This run uses the IHP SG13G2 PDK with a modified .lib file. The gates' delay, capacitance and power values were changed, so the results differ from those of the original IHP SG13G2. The other PDK files (.lef, .gds, wire RC) are unchanged.

`src/rtl/mul_unit.sv`:
```
// ---------------------------------------------------------------------------
// mul_unit
//   Iterative shift-add integer multiplier sitting on the reservation-station
//   issue protocol. It captures one station entry when both operand tags are
//   zero and pulses rs_release for one cycle. It then computes the 2*XLEN-bit
//   product one multiplier bit per cycle, LSB first. The selected half is held
//   on the result bus until the CDB arbiter grants it.
//
// Ports
//   CLOCK_50          in   clock, rising edge
//   RSTN_N            in   asynchronous active-low reset
//   rs_busy           in   station entry valid
//   rs_alu1/rs_alu2   in   producer tags of the operands (0 = value ready)
//   rs_value1/2       in   operands
//   rs_funct3         in   000 MUL, 001 MULH, 010 MULHSU, 011 MULHU, 1xx MUL
//   rs_release        out  one-cycle pulse after the capture edge
//   flush             in   abort current operation, return to IDLE
//   result_grant      in   CDB arbiter accepts the result this cycle
//   result            out  low or high half of the product
//   result_tag        out  UNIT_ID while result_available, else 0
//   result_available  out  result valid, held until granted
//   unit_busy         out  high in CALC or WAIT_CDB
// ---------------------------------------------------------------------------
module mul_unit #(
  parameter int XLEN    = 32,
  parameter int TAG_W   = 8,
  parameter int UNIT_ID = 8
) (
  input  logic             CLOCK_50,
  input  logic             RSTN_N,
  input  logic             rs_busy,
  input  logic [TAG_W-1:0] rs_alu1,
  input  logic [TAG_W-1:0] rs_alu2,
  input  logic [XLEN-1:0]  rs_value1,
  input  logic [XLEN-1:0]  rs_value2,
  input  logic [2:0]       rs_funct3,
  output logic             rs_release,
  input  logic             flush,
  input  logic             result_grant,
  output logic [XLEN-1:0]  result,
  output logic [TAG_W-1:0] result_tag,
  output logic             result_available,
  output logic             unit_busy
);

  localparam int              CNT_W  = $clog2(XLEN) + 1;
  localparam logic [TAG_W-1:0] LP_TAG = TAG_W'(UNIT_ID);

  typedef enum logic [1:0] {S_IDLE, S_CALC, S_WAIT} state_t;

  // rs1 is treated as signed for MULH and MULHSU.
  function automatic logic f_rs1_signed(input logic [2:0] f3);
    return (f3 == 3'b001) || (f3 == 3'b010);
  endfunction

  // Only MULH treats rs2 as signed.
  function automatic logic f_rs2_signed(input logic [2:0] f3);
    return (f3 == 3'b001);
  endfunction

  // High half for 001/010/011; 000 and 1xx return the low half.
  function automatic logic f_hi_half(input logic [2:0] f3);
    return (f3[2] == 1'b0) && (f3[1:0] != 2'b00);
  endfunction

  state_t              r_state;
  logic [2*XLEN-1:0]   r_mcand;
  logic [2*XLEN-1:0]   r_acc;
  logic [XLEN-1:0]     r_mplier;
  logic [CNT_W-1:0]    r_cnt;
  logic                r_hi;
  logic                r_sgn2;
  logic                r_release;
  logic                r_avail;
  logic                r_busy;
  logic [XLEN-1:0]     r_result;
  logic [TAG_W-1:0]    r_tag;

  logic                w_capture;
  logic                w_last;
  logic [2*XLEN-1:0]   w_rs1_ext;
  logic [2*XLEN-1:0]   w_acc_nxt;

  assign w_capture = rs_busy && (rs_alu1 == '0) && (rs_alu2 == '0) && !flush;
  assign w_last    = (r_cnt == CNT_W'(XLEN - 1));
  assign w_rs1_ext = f_rs1_signed(rs_funct3)
                     ? {{XLEN{rs_value1[XLEN-1]}}, rs_value1}
                     : {{XLEN{1'b0}}, rs_value1};

  // A signed rs2 carries weight -2^(XLEN-1) on its top bit, so that
  // partial product is subtracted rather than added.
  always_comb begin
    w_acc_nxt = r_acc;
    if (r_mplier[0]) begin
      if (w_last && r_sgn2) w_acc_nxt = r_acc - r_mcand;
      else                  w_acc_nxt = r_acc + r_mcand;
    end
  end

  always_ff @(posedge CLOCK_50 or negedge RSTN_N) begin
    if (!RSTN_N) begin
      r_state   <= S_IDLE;
      r_mcand   <= '0;
      r_acc     <= '0;
      r_mplier  <= '0;
      r_cnt     <= '0;
      r_hi      <= 1'b0;
      r_sgn2    <= 1'b0;
      r_release <= 1'b0;
      r_avail   <= 1'b0;
      r_busy    <= 1'b0;
      r_result  <= '0;
      r_tag     <= '0;
    end else begin
      r_release <= 1'b0;
      if (flush) begin
        // Flush wins over grant and capture; any result in flight is lost.
        r_state  <= S_IDLE;
        r_avail  <= 1'b0;
        r_tag    <= '0;
        r_result <= '0;
        r_busy   <= 1'b0;
      end else begin
        case (r_state)
          S_IDLE: begin
            if (w_capture) begin
              r_mcand   <= w_rs1_ext;
              r_mplier  <= rs_value2;
              r_acc     <= '0;
              r_cnt     <= '0;
              r_hi      <= f_hi_half(rs_funct3);
              r_sgn2    <= f_rs2_signed(rs_funct3);
              r_release <= 1'b1;
              r_busy    <= 1'b1;
              r_state   <= S_CALC;
            end
          end
          S_CALC: begin
            r_acc    <= w_acc_nxt;
            r_mcand  <= r_mcand << 1;
            r_mplier <= r_mplier >> 1;
            r_cnt    <= r_cnt + CNT_W'(1);
            if (w_last) r_state <= S_WAIT;
          end
          S_WAIT: begin
            // First WAIT cycle publishes the result; afterwards hold until grant.
            if (!r_avail) begin
              r_avail  <= 1'b1;
              r_tag    <= LP_TAG;
              r_result <= r_hi ? r_acc[2*XLEN-1:XLEN] : r_acc[XLEN-1:0];
            end else if (result_grant) begin
              r_avail  <= 1'b0;
              r_tag    <= '0;
              r_result <= '0;
              r_busy   <= 1'b0;
              r_state  <= S_IDLE;
            end
          end
          default: r_state <= S_IDLE;
        endcase
      end
    end
  end

  assign rs_release       = r_release;
  assign result           = r_result;
  assign result_tag       = r_tag;
  assign result_available = r_avail;
  assign unit_busy        = r_busy;

endmodule

```
`config.mk`:
```
export PLATFORM = ihp-sg13g2
export DESIGN_NAME = mul_unit
export DESIGN_NICKNAME = d
export VERILOG_FILES = /design/src/rtl/mul_unit.sv
export SDC_FILE = /design/constraint.sdc
export NUM_CORES = 1
export LEC_CHECK = 0
export ABC_AREA = 1
export ABC_CLOCK_PERIOD_IN_PS = 6900
export CORE_MARGIN = 18
export CORE_UTILIZATION = 50
export CTS_CLUSTER_DIAMETER = 40
export CTS_CLUSTER_SIZE = 4
export DETAILED_ROUTE_END_ITERATION = 16
export DONT_BUFFER_PORTS = 1
export HOLD_SLACK_MARGIN = 0.02
export LIB_FILES = /design/modified/sg13g2_stdcell_typ_1p20V_25C.lib
export PLACE_DENSITY = 0.67
export SYNTH_ARGS = -nofsm -noshare
export SYNTH_HDL_FRONTEND = slang
export SYNTH_SLANG_ARGS = --single-unit
```
`constraint.sdc`:
```
create_clock -name CLOCK_50 -period 6.9 [get_ports CLOCK_50]
set_input_delay 1.035 -clock CLOCK_50 [delete_from_list [all_inputs] [get_ports CLOCK_50]]
set_output_delay 1.035 -clock CLOCK_50 [all_outputs]
set_load 0.03 [all_outputs]
```
`ihp-sg13g2_excerpts/config.mk`:
```
# Excerpt of ihp-sg13g2/config.mk
# The design's config.mk overrides what is set with ?=.
export DONT_USE_CELLS += \
sg13g2_lgcp_1 \
sg13g2_sighold \
sg13g2_slgcp_1 \
sg13g2_dfrbp_2
export IO_PLACER_V ?= Metal2
export IO_PLACER_H ?= Metal3
export CORE_MARGIN ?= 17.5
export PLACE_DENSITY ?= 0.65
export MIN_ROUTING_LAYER    ?= Metal2
export MAX_ROUTING_LAYER    ?= Metal5
```
`ihp-sg13g2_excerpts/tech.lef`:
```
# Excerpt of ihp-sg13g2/lef/sg13g2_tech.lef
LAYER Metal1
  TYPE ROUTING ;
  DIRECTION HORIZONTAL ;
  PITCH 0.42 ;
  WIDTH 0.16 ;
END Metal1
LAYER Metal2
  TYPE ROUTING ;
  DIRECTION VERTICAL ;
  PITCH 0.48 ;
  WIDTH 0.20 ;
END Metal2
LAYER Metal3
  TYPE ROUTING ;
  DIRECTION HORIZONTAL ;
  PITCH 0.42 ;
  WIDTH 0.20 ;
END Metal3
LAYER Metal4
  TYPE ROUTING ;
  DIRECTION VERTICAL ;
  PITCH 0.48 ;
  WIDTH 0.20 ;
END Metal4
LAYER Metal5
  TYPE ROUTING ;
  DIRECTION HORIZONTAL ;
  PITCH 0.42 ;
  WIDTH 0.20 ;
END Metal5
# Excerpt of ihp-sg13g2/lef/sg13g2_stdcell.lef
SITE CoreSite
  CLASS CORE ;
  SIZE 0.48 BY 3.78 ;
END CoreSite
```
`ihp-sg13g2_excerpts/setRC.tcl`:
```
# Excerpt of ihp-sg13g2/setRC.tcl
# Resistance in kohm and capacitance in pF, per um of wire. Final timing uses extracted values instead.
set_layer_rc -layer Metal2 -resistance 2.53519E-03 -capacitance 1.69121E-04
set_layer_rc -layer Metal3 -resistance 1.54329E-03 -capacitance 1.82832E-04
set_layer_rc -layer Metal4 -resistance 6.31424E-04 -capacitance 1.66454E-04
set_layer_rc -layer Metal5 -resistance 6.84051E-04 -capacitance 8.57431E-05
set_wire_rc -signal -resistance 2.07259E-03 -capacitance 1.73072E-04
set_wire_rc -clock -resistance 2.48603E-03 -capacitance 1.44812E-04
```
`ihp-sg13g2_excerpts/modified/cells.lib`:
```
/* Modified .lib (not the original IHP SG13G2 values) */
/* An excerpt, not the whole library; the values are the modified ones that the flow read. It holds,
   for a selection of cell families, the type with the most instances after synthesis. Some cells of
   the worst setup path after synthesis are included. Delay tables are given for some arcs of that
   path, cut to the rows and columns near its slews and loads. Further tables are examples, with
   their first few index points only. Other cells, attributes and tables are omitted. */
/* /design/modified/sg13g2_stdcell_typ_1p20V_25C.lib (modified) */
library (sg13g2_stdcell_typ_1p20V_25C) {
  delay_model : table_lookup;
  capacitive_load_unit (1,pf);
  leakage_power_unit : "1pW";
  time_unit : "1ns";
  voltage_unit : "1V";
  input_threshold_pct_fall : 50;
  input_threshold_pct_rise : 50;
  nom_voltage : 1.2;
  output_threshold_pct_fall : 50;
  output_threshold_pct_rise : 50;
  slew_lower_threshold_pct_fall : 20;
  slew_lower_threshold_pct_rise : 20;
  slew_upper_threshold_pct_fall : 80;
  slew_upper_threshold_pct_rise : 80;
  power_lut_template (POWER_7x7ds1) {
    variable_1 : input_transition_time;
    variable_2 : total_output_net_capacitance;
  }
  lu_table_template (TIMING_DELAY_7x7ds1) {
    variable_1 : input_net_transition;
    variable_2 : total_output_net_capacitance;
  }
  power_lut_template (passive_POWER_7x1ds1) {
    variable_1 : input_transition_time;
  }
  cell (sg13g2_a21oi_1) {
    area : 9.072;
    cell_leakage_power : 132.793;
    pin (Y) {
      direction : "output";
      function : "!((A1*A2)+B1)";
      timing () {
        related_pin : "A1";
        timing_sense : negative_unate;
        timing_type : combinational;
        cell_fall (TIMING_DELAY_7x7ds1) {
          index_1 ("0.0186, 0.0966");
          index_2 ("0.001, 0.0234");
          values ( \
            "0.0501487, 0.170532", \
            "0.0871634, 0.223884" \
          );
        }
      }
      internal_power () {
        related_pin : "B1";
        rise_power (POWER_7x7ds1) {
          index_1 ("0.0186, 0.0966, 0.174");
          index_2 ("0.001, 0.0234");
          values ( \
            "0.00207249, 0.002486", \
            "0.00201756, 0.00225601", \
            "0.00215988, 0.00218527" \
          );
        }
      }
    }
    pin (A1) {
      direction : "input";
      capacitance : 0.0030742;
      rise_capacitance : 0.00304564;
      fall_capacitance : 0.00310276;
    }
    pin (A2) {
      direction : "input";
      capacitance : 0.00311048;
      rise_capacitance : 0.00315774;
      fall_capacitance : 0.00306322;
    }
    pin (B1) {
      direction : "input";
      capacitance : 0.00293586;
      rise_capacitance : 0.00300778;
      fall_capacitance : 0.00286395;
    }
  }
  cell (sg13g2_and3_1) {
    area : 12.7008;
    cell_leakage_power : 151.062;
    pin (X) {
      direction : "output";
      function : "(A*B*C)";
      timing () {
        related_pin : "A";
        timing_sense : positive_unate;
        timing_type : combinational;
        cell_rise (TIMING_DELAY_7x7ds1) {
          index_1 ("0.0186, 0.0966");
          index_2 ("0.001, 0.0234, 0.039");
          values ( \
            "0.138447, 0.254882, 0.322585", \
            "0.187418, 0.30464, 0.372786" \
          );
        }
      }
    }
    pin (A) {
      direction : "input";
      capacitance : 0.00256108;
      rise_capacitance : 0.00255389;
      fall_capacitance : 0.00256826;
    }
    pin (B) {
      direction : "input";
      capacitance : 0.00253955;
      rise_capacitance : 0.0025821;
      fall_capacitance : 0.00249701;
    }
    pin (C) {
      direction : "input";
      capacitance : 0.0025477;
      rise_capacitance : 0.00260238;
      fall_capacitance : 0.00249303;
    }
  }
  cell (sg13g2_buf_1) {
    area : 7.2576;
    cell_leakage_power : 126.865;
    pin (X) {
      direction : "output";
      function : "A";
      timing () {
        related_pin : "A";
        timing_sense : positive_unate;
        timing_type : combinational;
        cell_rise (TIMING_DELAY_7x7ds1) {
          index_1 ("0.0186, 0.0966");
          index_2 ("0.001, 0.0234, 0.039");
          values ( \
            "0.0437368, 0.101477, 0.139824", \
            "0.0730174, 0.131321, 0.16973" \
          );
        }
      }
    }
    pin (A) {
      direction : "input";
      capacitance : 0.00294241;
      rise_capacitance : 0.00298055;
      fall_capacitance : 0.00290427;
    }
  }
  cell (sg13g2_dfrbpq_1) {
    area : 48.9888;
    cell_leakage_power : 663.671;
    pin (Q) {
      direction : "output";
      function : "IQ";
      timing () {
        related_pin : "CLK";
        timing_sense : non_unate;
        timing_type : rising_edge;
        cell_fall (TIMING_DELAY_7x7ds1) {
          index_1 ("0.0186, 0.0966");
          index_2 ("0.001, 0.0234");
          values ( \
            "0.129599, 0.175659", \
            "0.161191, 0.207357" \
          );
        }
      }
    }
    pin (CLK) {
      direction : "input";
      capacitance : 0.00315744;
      rise_capacitance : 0.00338506;
      fall_capacitance : 0.00289187;
      internal_power () {
        rise_power (passive_POWER_7x1ds1) {
          index_1 ("0.0186, 0.0966");
          values ( \
            "0.0135876, 0.0131124" \
          );
        }
      }
    }
    pin (D) {
      direction : "input";
      capacitance : 0.00161837;
      rise_capacitance : 0.00160686;
      fall_capacitance : 0.00162988;
    }
    pin (RESET_B) {
      direction : "input";
      capacitance : 0.00579879;
      rise_capacitance : 0.00581011;
      fall_capacitance : 0.00578935;
    }
    ff (IQ,IQN) {
      clear : "RESET_B'";
      clocked_on : "CLK";
      next_state : "D";
    }
  }
  cell (sg13g2_inv_1) {
    area : 5.4432;
    cell_leakage_power : 95.1348;
    pin (Y) {
      direction : "output";
      function : "!(A)";
      timing () {
        related_pin : "A";
        timing_sense : negative_unate;
        timing_type : combinational;
        cell_rise (TIMING_DELAY_7x7ds1) {
          index_1 ("0.0186, 0.0966");
          index_2 ("0.001, 0.0234, 0.039");
          values ( \
            "0.0333148, 0.137533, 0.207582", \
            "0.0645301, 0.206354, 0.279194" \
          );
        }
      }
    }
    pin (A) {
      direction : "input";
      capacitance : 0.00295347;
      rise_capacitance : 0.00300678;
      fall_capacitance : 0.00290018;
    }
  }
  cell (sg13g2_mux2_1) {
    area : 18.144;
    cell_leakage_power : 371.972;
    pin (X) {
      direction : "output";
      function : "(!S*A0)+(S*A1)";
      timing () {
        related_pin : "A0";
        timing_sense : positive_unate;
        timing_type : combinational;
        cell_rise (TIMING_DELAY_7x7ds1) {
          index_1 ("0.0186, 0.0966");
          index_2 ("0.001, 0.0234");
          values ( \
            "0.0730967, 0.138437", \
            "0.105955, 0.171603" \
          );
        }
      }
    }
    pin (A0) {
      direction : "input";
      capacitance : 0.00314202;
      rise_capacitance : 0.00319;
      fall_capacitance : 0.00309403;
    }
    pin (A1) {
      direction : "input";
      capacitance : 0.00325961;
      rise_capacitance : 0.0033074;
      fall_capacitance : 0.00321182;
    }
    pin (S) {
      direction : "input";
      capacitance : 0.00570685;
      rise_capacitance : 0.00575915;
      fall_capacitance : 0.00565455;
    }
  }
  cell (sg13g2_nand2_1) {
    area : 7.2576;
    cell_leakage_power : 90.9951;
    pin (Y) {
      direction : "output";
      function : "!(A*B)";
    }
    pin (A) {
      direction : "input";
      capacitance : 0.00314566;
      rise_capacitance : 0.00319113;
      fall_capacitance : 0.0031002;
    }
    pin (B) {
      direction : "input";
      capacitance : 0.00324615;
      rise_capacitance : 0.00337467;
      fall_capacitance : 0.00311762;
    }
  }
  cell (sg13g2_nand4_1) {
    area : 10.8864;
    pin (Y) {
      direction : "output";
      function : "!(A*B*C*D)";
      timing () {
        related_pin : "A";
        timing_sense : negative_unate;
        timing_type : combinational;
        cell_fall (TIMING_DELAY_7x7ds1) {
          index_1 ("0.0186, 0.0966, 0.174");
          index_2 ("0.001, 0.0234");
          values ( \
            "0.0868561, 0.359039", \
            "0.126591, 0.409642", \
            "0.154589, 0.460172" \
          );
        }
      }
    }
    pin (A) {
      direction : "input";
      capacitance : 0.00312942;
      rise_capacitance : 0.00316369;
      fall_capacitance : 0.00309514;
    }
    pin (B) {
      direction : "input";
      capacitance : 0.00328127;
      rise_capacitance : 0.00338661;
      fall_capacitance : 0.00317592;
    }
    pin (C) {
      direction : "input";
      capacitance : 0.00330169;
      rise_capacitance : 0.00342088;
      fall_capacitance : 0.00318249;
    }
    pin (D) {
      direction : "input";
      capacitance : 0.00326928;
      rise_capacitance : 0.00340218;
      fall_capacitance : 0.00313639;
    }
  }
  cell (sg13g2_nor2_1) {
    area : 7.2576;
    cell_leakage_power : 82.9235;
    pin (Y) {
      direction : "output";
      function : "!(A+B)";
    }
    pin (A) {
      direction : "input";
      capacitance : 0.00310149;
      rise_capacitance : 0.00307242;
      fall_capacitance : 0.00313056;
    }
    pin (B) {
      direction : "input";
      capacitance : 0.00297744;
      rise_capacitance : 0.00305263;
      fall_capacitance : 0.00290225;
    }
  }
  cell (sg13g2_nor2_2) {
    area : 10.8864;
    pin (Y) {
      direction : "output";
      function : "!(A+B)";
      timing () {
        related_pin : "B";
        timing_sense : negative_unate;
        timing_type : combinational;
        cell_rise (TIMING_DELAY_7x7ds1) {
          index_1 ("0.0186, 0.0966, 0.174");
          index_2 ("0.001, 0.0234");
          values ( \
            "0.0431747, 0.138051", \
            "0.071703, 0.185206", \
            "0.0863829, 0.224642" \
          );
        }
      }
    }
    pin (A) {
      direction : "input";
      capacitance : 0.00591939;
      rise_capacitance : 0.00587275;
      fall_capacitance : 0.00596602;
    }
    pin (B) {
      direction : "input";
      capacitance : 0.00571641;
      rise_capacitance : 0.00586614;
      fall_capacitance : 0.00556666;
    }
  }
  cell (sg13g2_o21ai_1) {
    area : 9.072;
    cell_leakage_power : 200.091;
    pin (Y) {
      direction : "output";
      function : "!((A1+A2)*B1)";
      timing () {
        related_pin : "A1";
        timing_sense : negative_unate;
        timing_type : combinational;
        cell_rise (TIMING_DELAY_7x7ds1) {
          index_1 ("0.0186, 0.0966, 0.174");
          index_2 ("0.001, 0.0234, 0.039");
          values ( \
            "0.0815466, 0.272825, 0.4038", \
            "0.116325, 0.312359, 0.44368", \
            "0.138938, 0.346193, 0.477995" \
          );
        }
      }
      internal_power () {
        related_pin : "B1";
        rise_power (POWER_7x7ds1) {
          index_1 ("0.0186, 0.0966");
          index_2 ("0.001, 0.0234");
          values ( \
            "0.00200232, 0.00260952", \
            "0.00182099, 0.00233046" \
          );
        }
      }
    }
    pin (A1) {
      direction : "input";
      capacitance : 0.00418072;
      rise_capacitance : 0.00429558;
      fall_capacitance : 0.00406586;
    }
    pin (A2) {
      direction : "input";
      capacitance : 0.00414234;
      rise_capacitance : 0.00437415;
      fall_capacitance : 0.00391054;
    }
    pin (B1) {
      direction : "input";
      capacitance : 0.00397994;
      rise_capacitance : 0.00409153;
      fall_capacitance : 0.00386835;
    }
  }
  cell (sg13g2_or2_1) {
    area : 9.072;
    cell_leakage_power : 111.448;
    pin (X) {
      direction : "output";
      function : "(A+B)";
    }
    pin (A) {
      direction : "input";
      capacitance : 0.0021725;
      rise_capacitance : 0.00216418;
      fall_capacitance : 0.00218081;
    }
    pin (B) {
      direction : "input";
      capacitance : 0.00202147;
      rise_capacitance : 0.00206708;
      fall_capacitance : 0.00197584;
    }
  }
  cell (sg13g2_or3_1) {
    area : 12.7008;
    pin (X) {
      direction : "output";
      function : "(A+B+C)";
      timing () {
        related_pin : "B";
        timing_sense : positive_unate;
        timing_type : combinational;
        cell_rise (TIMING_DELAY_7x7ds1) {
          index_1 ("0.0186, 0.0966");
          index_2 ("0.001, 0.0234, 0.039");
          values ( \
            "0.0526492, 0.109355, 0.146339", \
            "0.0857182, 0.142954, 0.179963" \
          );
        }
      }
    }
    pin (A) {
      direction : "input";
      capacitance : 0.00228292;
      rise_capacitance : 0.00229223;
      fall_capacitance : 0.00227362;
    }
    pin (B) {
      direction : "input";
      capacitance : 0.00222431;
      rise_capacitance : 0.00225665;
      fall_capacitance : 0.00219197;
    }
    pin (C) {
      direction : "input";
      capacitance : 0.00211471;
      rise_capacitance : 0.00219946;
      fall_capacitance : 0.00202997;
    }
  }
  cell (sg13g2_tielo) {
    area : 7.2576;
    cell_leakage_power : 110.49;
    pin (L_LO) {
      direction : "output";
      function : "0";
    }
  }
  cell (sg13g2_xnor2_1) {
    area : 14.5152;
    cell_leakage_power : 249.302;
    pin (Y) {
      direction : "output";
      function : "!(A^B)";
      timing () {
        related_pin : "B";
        timing_sense : non_unate;
        timing_type : combinational;
        cell_rise (TIMING_DELAY_7x7ds1) {
          index_1 ("0.0966, 0.174, 0.3294");
          index_2 ("0.001, 0.0234");
          values ( \
            "0.0792111, 0.227034", \
            "0.0978465, 0.263022", \
            "0.123068, 0.326023" \
          );
        }
      }
    }
    pin (A) {
      direction : "input";
      capacitance : 0.00517205;
      rise_capacitance : 0.00520258;
      fall_capacitance : 0.00514151;
    }
    pin (B) {
      direction : "input";
      capacitance : 0.00468125;
      rise_capacitance : 0.00470084;
      fall_capacitance : 0.00466165;
    }
  }
}
```
(results with the modified .lib)
==> Word-level counts from Yosys, hierarchy flattened <==
Index checks and enable logic that the tools add are counted.
{ "word_totals": {"reg_bits": 213, "inputBits": 88, "out_inout_bits": 43, "wordCells": 87} }
{ "classes": {"n_addsub": 3, "eq_ne": 12, "mux": 38, "bitwise": 2, "n_reduce_logical": 20} }
{ "ops": {"columns": ["cell", "count"], "rows": [
  ["64-bit two-way mux", 5],
  ["64-bit case mux with 2 select lines", 2],
  ["32-bit two-way mux", 6],
  ["64-bit adder", 1],
  ["32-bit case mux with 2 select lines", 1],
  ["64-bit subtractor", 1],
  ["8-bit two-way mux", 4],
  ["8-bit logical NOT", 2],
  ["3-bit != test (second input constant)", 5],
  ["6-bit case mux with 2 select lines", 1],
  ["4-bit AND reduction", 3],
  ["1-bit two-way mux", 11],
  ["2-bit two-way mux", 5],
  ["6-bit by 1-bit adder with 6-bit output (second input constant)", 1],
  ["6-bit by 5-bit equality test with 1-bit output (second input constant)", 1],
  ["6-bit two-way mux", 1],
  ["2-bit case mux with 3 select lines", 1],
  ["3-bit AND reduction", 2],
  ["2-bit nonzero test", 3],
  ["1-bit logical AND", 5],
  ["2-bit != test (second input constant)", 2],
  ["3-bit by 1-bit equality test with 1-bit output (second input constant)", 1],
  ["3-bit by 2-bit equality test with 1-bit output (second input constant)", 1],
  ["3-bit nonzero test", 1],
  ["8 further kinds", 9]
]} }

==> Longest topological paths before layout <==
{ "logic_depth": {"ltp_word": 7, "depth_mapped": 50, "ltp_nobuf": 44} }

==> Worst setup path before layout <==
No wires, ideal clock.
{ "synth_timing": {"path_kind": "flip-flop to flip-flop", "start": "register r_mcand[1]", "end": "register r_acc[63]", "setup_ps": 104, "t_arrival_ps": 5991, "required_time_ps": 6796, "path_slack_ps": 804, "path_stages_with_launch": 46, "path_buffers": 3, "synth_period_minus_slack_ps": 6096, "path_cell_list": "dfrbpq_1 > nor2_2 > nand4_1 > nand2b_2 > nor2_2 > nand3_1 > nor2_2 > nand3_1 > nor2_2 > nand3_1 > nor2_2 > nand4_1 > nor2_2 > nand4_1 > nand3b_1 > or4_1 > buf_4 > nor2_2 > (+10 left out) > buf_4 > inv_8 > nand2_2 > nor2_2 > inv_4 > o21ai_1 > xnor2_1 > nor2_2 > nand2b_2 > nor2_2 > nand2_1 > or2_2 > a21oi_2 > or2_1 > a21oi_1 > nor2b_1 > or3_1 > nand2_2"} }
{ "synth_via": {"elab_chain_cells": 4, "elab_cells_between_ends": 5, "cone_classes": "2 x add/sub; 3 x mux"} }
{ "synth_lines": {"columns": ["element", "line", "source"], "rows": [
  ["start: declaration", "67", "logic [2*XLEN-1:0] r_mcand;"],
  ["start signal: assignment", "127", "r_mcand <= w_rs1_ext;"],
  ["start signal: assignment", "140", "r_mcand <= r_mcand << 1;"],
  ["64-bit adder / 64-bit subtractor (equally long branches)", "96, 95", null],
  ["64-bit two-way mux (*)", "95", "if (w_last && r_sgn2) w_acc_nxt = r_acc - r_mcand;"],
  ["64-bit two-way mux (*)", "94", "if (r_mplier[0]) begin"],
  ["64-bit case mux with 2 select lines (*)", "124", "case (r_state)"],
  ["end signal: assignment", "139", "r_acc <= w_acc_nxt;"],
  ["end: declaration", "68", "logic [2*XLEN-1:0] r_acc;"]
]} }
Mark *: on every way between the ends. The rest lies on a longest branch, timed or not. The select of a mux whose other input is x is not followed.
A chain may end at the register's enable or synchronous reset.

==> Final worst setup path <==
{ "layout_timing": {"start": "register r_mcand[0]", "end": "register r_acc[62]"} }
Same word-level chain as after synthesis.

==> Use of the excerpt's cells after synthesis <==
{ "synth_cells_by_type": {"columns": ["cell", "count", "total_area_um2"], "rows": [
  ["o21ai_1", 302, 2739.7],
  ["nand2_1", 266, 1930.5],
  ["inv_1", 227, 1235.6],
  ["a21oi_1", 219, 1986.8],
  ["nor2_1", 218, 1582.2],
  ["dfrbpq_1", 206, 10091.7],
  ["buf_1", 98, 711.2],
  ["xnor2_1", 86, 1248.3],
  ["or2_1", 26, 235.9],
  ["nor2_2", 21, 228.6],
  ["or3_1", 14, 177.8],
  ["nand4_1", 7, 76.2],
  ["mux2_1", 3, 54.4],
  ["and3_1", 2, 25.4],
  ["tielo", 1, 7.3],
  ["other types (19)", 209, 2139.2],
  ["total", 1905, 24470.8]
]} }

==> Worst setup path after synthesis, arc by arc <==
No wires, ideal clock.
{ "synth_path_start": {"path_kind": "flip-flop to flip-flop", "launch_clock_arrival_ns": 0.0000} }
{ "synth_path_arcs": {"columns": ["cell", "pins", "edge_in_out", "in_slew_ns", "load_cap_pF", "arc_delay_ns", "out_arrival_ns"], "rows": [
  ["dfrbpq_1", "CLK->Q", "rise->fall", 0.0000, 0.0120, 0.1446, 0.1446],
  ["nor2_2", "A->Y", "fall->rise", 0.0386, 0.0116, 0.1085, 0.2531],
  ["nand4_1", "A->Y", "rise->fall", 0.0950, 0.0055, 0.1823, 0.4355],
  ["nand2b_2", "A_N->Y", "fall->fall", 0.1625, 0.0087, 0.2466, 0.6821],
  ["nor2_2", "B->Y", "fall->rise", 0.0731, 0.0093, 0.1030, 0.7851],
  ["nand3_1", "A->Y", "rise->fall", 0.0900, 0.0087, 0.1786, 0.9637],
  ["nor2_2", "B->Y", "fall->rise", 0.1581, 0.0090, 0.1309, 1.0946],
  ["nand3_1", "A->Y", "rise->fall", 0.1085, 0.0087, 0.1876, 1.2822],
  ["nor2_2", "B->Y", "fall->rise", 0.1624, 0.0093, 0.1339, 1.4161],
  ["nand3_1", "A->Y", "rise->fall", 0.1110, 0.0087, 0.1888, 1.6049],
  ["nor2_2", "B->Y", "fall->rise", 0.1631, 0.0093, 0.1340, 1.7389],
  ["nand4_1", "A->Y", "rise->fall", 0.1111, 0.0087, 0.2301, 1.9691],
  ["(+22 left out)", null, null, null, null, null, null],
  ["xnor2_1", "B->Y", "rise->rise", 0.1105, 0.0121, 0.1571, 4.9462],
  ["nor2_2", "B->Y", "rise->fall", 0.1450, 0.0052, 0.0777, 5.0238],
  ["nand2b_2", "A_N->Y", "fall->fall", 0.0529, 0.0163, 0.2063, 5.2301],
  ["nor2_2", "B->Y", "fall->rise", 0.1048, 0.0062, 0.1004, 5.3305],
  ["nand2_1", "A->Y", "rise->fall", 0.0818, 0.0022, 0.0826, 5.4131],
  ["or2_2", "A->X", "fall->fall", 0.0608, 0.0091, 0.1284, 5.5415],
  ["a21oi_2", "A1->Y", "fall->rise", 0.0362, 0.0079, 0.0877, 5.6292],
  ["or2_1", "B->X", "rise->rise", 0.0835, 0.0061, 0.0814, 5.7106],
  ["a21oi_1", "A1->Y", "rise->fall", 0.0335, 0.0029, 0.0677, 5.7783],
  ["nor2b_1", "A->Y", "fall->rise", 0.0606, 0.0023, 0.0771, 5.8554],
  ["or3_1", "B->X", "rise->rise", 0.0643, 0.0062, 0.0852, 5.9406],
  ["nand2_2", "A->Y", "rise->fall", 0.0341, 0.0016, 0.0507, 5.9913]
]} }
{ "synth_capture": {"t_arrival_ns": 5.9913, "required_time_ns": 6.7956, "path_slack_ns": 0.8043} }

(results with the modified .lib)
==> reports/results.txt <==
status -> complete, but fails checks
violated checks -> fanout limit, setup timing
Data arrival, critical path -> 7220 ps
post-synthesis sequential area ratio -> 0.412
first-pass GRT wire length -> 77200 µm
most frequent CP cell -> nor2_2
CTS buffer count -> 76
ant diodes -> 0
RSZ-0062 raised after global routing -> yes
# nets final -> 2150
share of layout cells above drive strength 1 -> 0.0898
die height -> 257 µm
Die Area -> 66200 µm²
Tot GR Track Use -> 0.0975
Rows -> 58
Final Cell Area -> 28900 µm²
Sink Count -> 206
Synth area leader -> dfrbpq_1
peak supply drop -> 0.00722 V
DP HPWL -> 37300 µm
cell count after synthesis -> 1905
Max FO, Critical Path -> 5
max-cap violations -> 0
Fin. Hold Viols -> 0
Leakage -> 2420 nW
clk slew on worst S/H paths -> 20 ps
vias in the first global route -> 12100
final cycle utilization of the critical path -> 1.01
Cell Pwr Density -> 259 nW/µm²
drt total wl -> 50200 µm
Worst slew margin -> 0.749
Synth cell types -> 34
top cell type's share of synthesized area -> 0.412
multi-input gate area in the final layout -> 12400 µm²
initial antenna violation count -> 0
post-layout util -> 0.598
num tapcells -> 0
Congestion Overflow GR -> 0
Post-Layout Cell Count -> 2083
TritonCTS clock tree -> built
CP Launch Type -> flip-flop
Tightest Pin Transition -> 628 ps
Critical Path RT -> 7170 ps
Initial Util -> 0.506
Fillers -> 2587
placed insts -> 1916
Routed Antenna Nets -> 0
via count -> 12500
core area -> 48400 µm²
Setup crit end kind -> flip-flop
# H-tree levels -> 4
ranking of synthesized cells by area -> dfrbpq_1 (41%), o21ai_1 (11%), a21oi_1 (8.1%), nand2_1 (7.9%), nor2_1 (6.5%)
io pins -> 131
max-fanout violation count -> 1
Post-route DRC -> 0
slowest stage delay, CP -> 280 ps
Setup WS post-layout -> -49.1 ps
worst skew pair latency -> 370 ps
Avg Synthesized Cell Area -> 12.8 µm²
1st-pass router iterations -> 5
fin crit period -> 6950 ps
Die X -> 257 µm
clock tree buffer depth -> 3
Clock Skew -> 11.2 ps
YS warnings -> 1
post-DR vias/cell -> 5.99
Place WS -> -88.6 ps
WL/cell -> 24.1 µm
P&R area growth vs syn -> 18.3%
GPL Wtd Cong -> 0.576
Worst Hold Margin -> 278 ps
Post-DP Area -> 24500 µm²
Root Driver -> buf_8
Crit Path Class -> reg -> reg
register area -> 10100 µm²
register bit total from synthesis -> 206
Netlist Area Pre-Place -> 24500 µm²
Finish-stage setup viols -> 5
PortBufs -> 0
critical path's slowest cell -> nand2b_2
Final Slew Violations -> 0
DR iter-0 viols -> 692
Hold/Removal Path Class -> reg -> reg
pin count of the biggest net entering global routing -> 207
Max Fclk -> 144 MHz
-- cell type report --
class / instances / area share
clock inverters: 8 / 0.00201
multi-input cells: 1358 / 0.427
tie cells: 7 / 0.00176
clock buffers: 91 / 0.129
inverters: 239 / 0.0468
repair buffers: 174 / 0.0438
flip-flops and latches: 206 / 0.349
-- cells by family after synthesis --
| family | share of synthesized area |
|---|---|
| other | 0.000297 |
| XOR/XNOR | 0.0558 |
| AO/OA/AOI/OAI | 0.204 |
| buffers and inverters | 0.0855 |
| flip-flops | 0.412 |
| multiplexers | 0.00222 |
| AND/OR/NAND/NOR | 0.240 |
-- cells in the final DEF (no fill, tap or decap), types with 4 or more instances in the layout --
master | Yosys | routed
nor4_1 | 4 | 4
nand2_1 | 266 | 263
a21oi_2 | 6 | 12
nand3_1 | 28 | 28
buf_16 | 0 | 80
a21oi_1 | 219 | 213
or2_1 | 26 | 26
or3_1 | 14 | 14
nand4_1 | 7 | 7
xor2_1 | 8 | 8
nor2b_1 | 67 | 66
nor2b_2 | 3 | 4
buf_1 | 98 | 171
o21ai_1 | 302 | 302
xnor2_1 | 86 | 86
buf_2 | 0 | 13
nor3_1 | 11 | 8
tielo | 1 | 7
nand3b_1 | 6 | 6
nand2b_2 | 4 | 4
inv_2 | 10 | 18
nor2_2 | 21 | 27
dfrbpq_1 | 206 | 205
inv_4 | 1 | 4
nand2_2 | 15 | 18
a21o_1 | 14 | 14
nand2b_1 | 22 | 22
inv_1 | 227 | 224
nor2_1 | 218 | 212
-- synthesized netlist by cell type (all sizes together) --
library cell / count
a21oi: 225
and2: 2
or4: 3
xor2: 8
or2: 27
nand2b: 26
nor4: 4
a21o: 14
nand3: 28
buf: 101
xnor2: 86
nor2b: 70
nand2: 281
o21ai: 302
and3: 2
nand4: 7
dfrbpq: 206
or3: 14
nor2: 239
nor3: 11
nand3b: 6
inv: 239
tielo: 1
mux2: 3
-- flip-flops by register name, summed over array words and instances, names as in the netlist, 2 cells and up --
| name | count |
|---|---|
| r_cnt | 6 |
| r_mplier | 32 |
| r_state | 2 |
| r_mcand | 64 |
| result | 32 |
| r_acc | 64 |
-- timing repair --
item / in CTS / in global routing
resized for setup: 0 / 29
endpoints found under the setup margin: 6 / 18
pin swaps: 0 / 33
setup buffers: 4 / 64
hold buffers: 0 / 0
-- layer usage --
layer	vias up	global-route usage	routed length [µm]
Metal1	6595	-	-
Metal2	5610	0.239	26400
Metal3	274	0.157	22000
Metal4	3	0.00256	1800
Metal5	-	0	21
-- path summary, 6_finish.rpt --
kind / startpoint / to / slack, ps / depth (start not counted)
min: r_mplier[11] / r_mplier[11] / 280 / 1
min in group asynchronous: RSTN_N / r_mcand[13] / 770 / 0
min reg2reg: r_mplier[11] / r_mplier[11] / 280 / 1
max reg2reg: r_mcand[0] / r_acc[62] / -50 / 46
max in group asynchronous: RSTN_N / r_mcand[28] / 5940 / 0
max: r_mcand[0] / r_acc[62] / -50 / 46
-- stage by stage --
step	TNS [ps]	total power [mW]
global placement	0	4.79
CTS	0	7.44
finish	-184	7.50
detailed placement	-127	4.83
global route	-7380	7.82
floorplan	0	4.44
-- where the power goes --
group,internal (mW),switching [mW]
registers,2.79,0.260
logic,0.769,1.09
clock network,1.91,0.678
total,5.47,2.03
-- worst max-delay path: cells and delay by family, from the launching register on --
kind	cells	cell delay, ps
AND/OR/NAND/NOR	37	5630
AO/OA/AOI/OAI	3	330
buffers and inverters	5	560
XOR/XNOR	1	180
flip-flops	1	160
No activity file was read; power rests on OpenSTA's default activity.
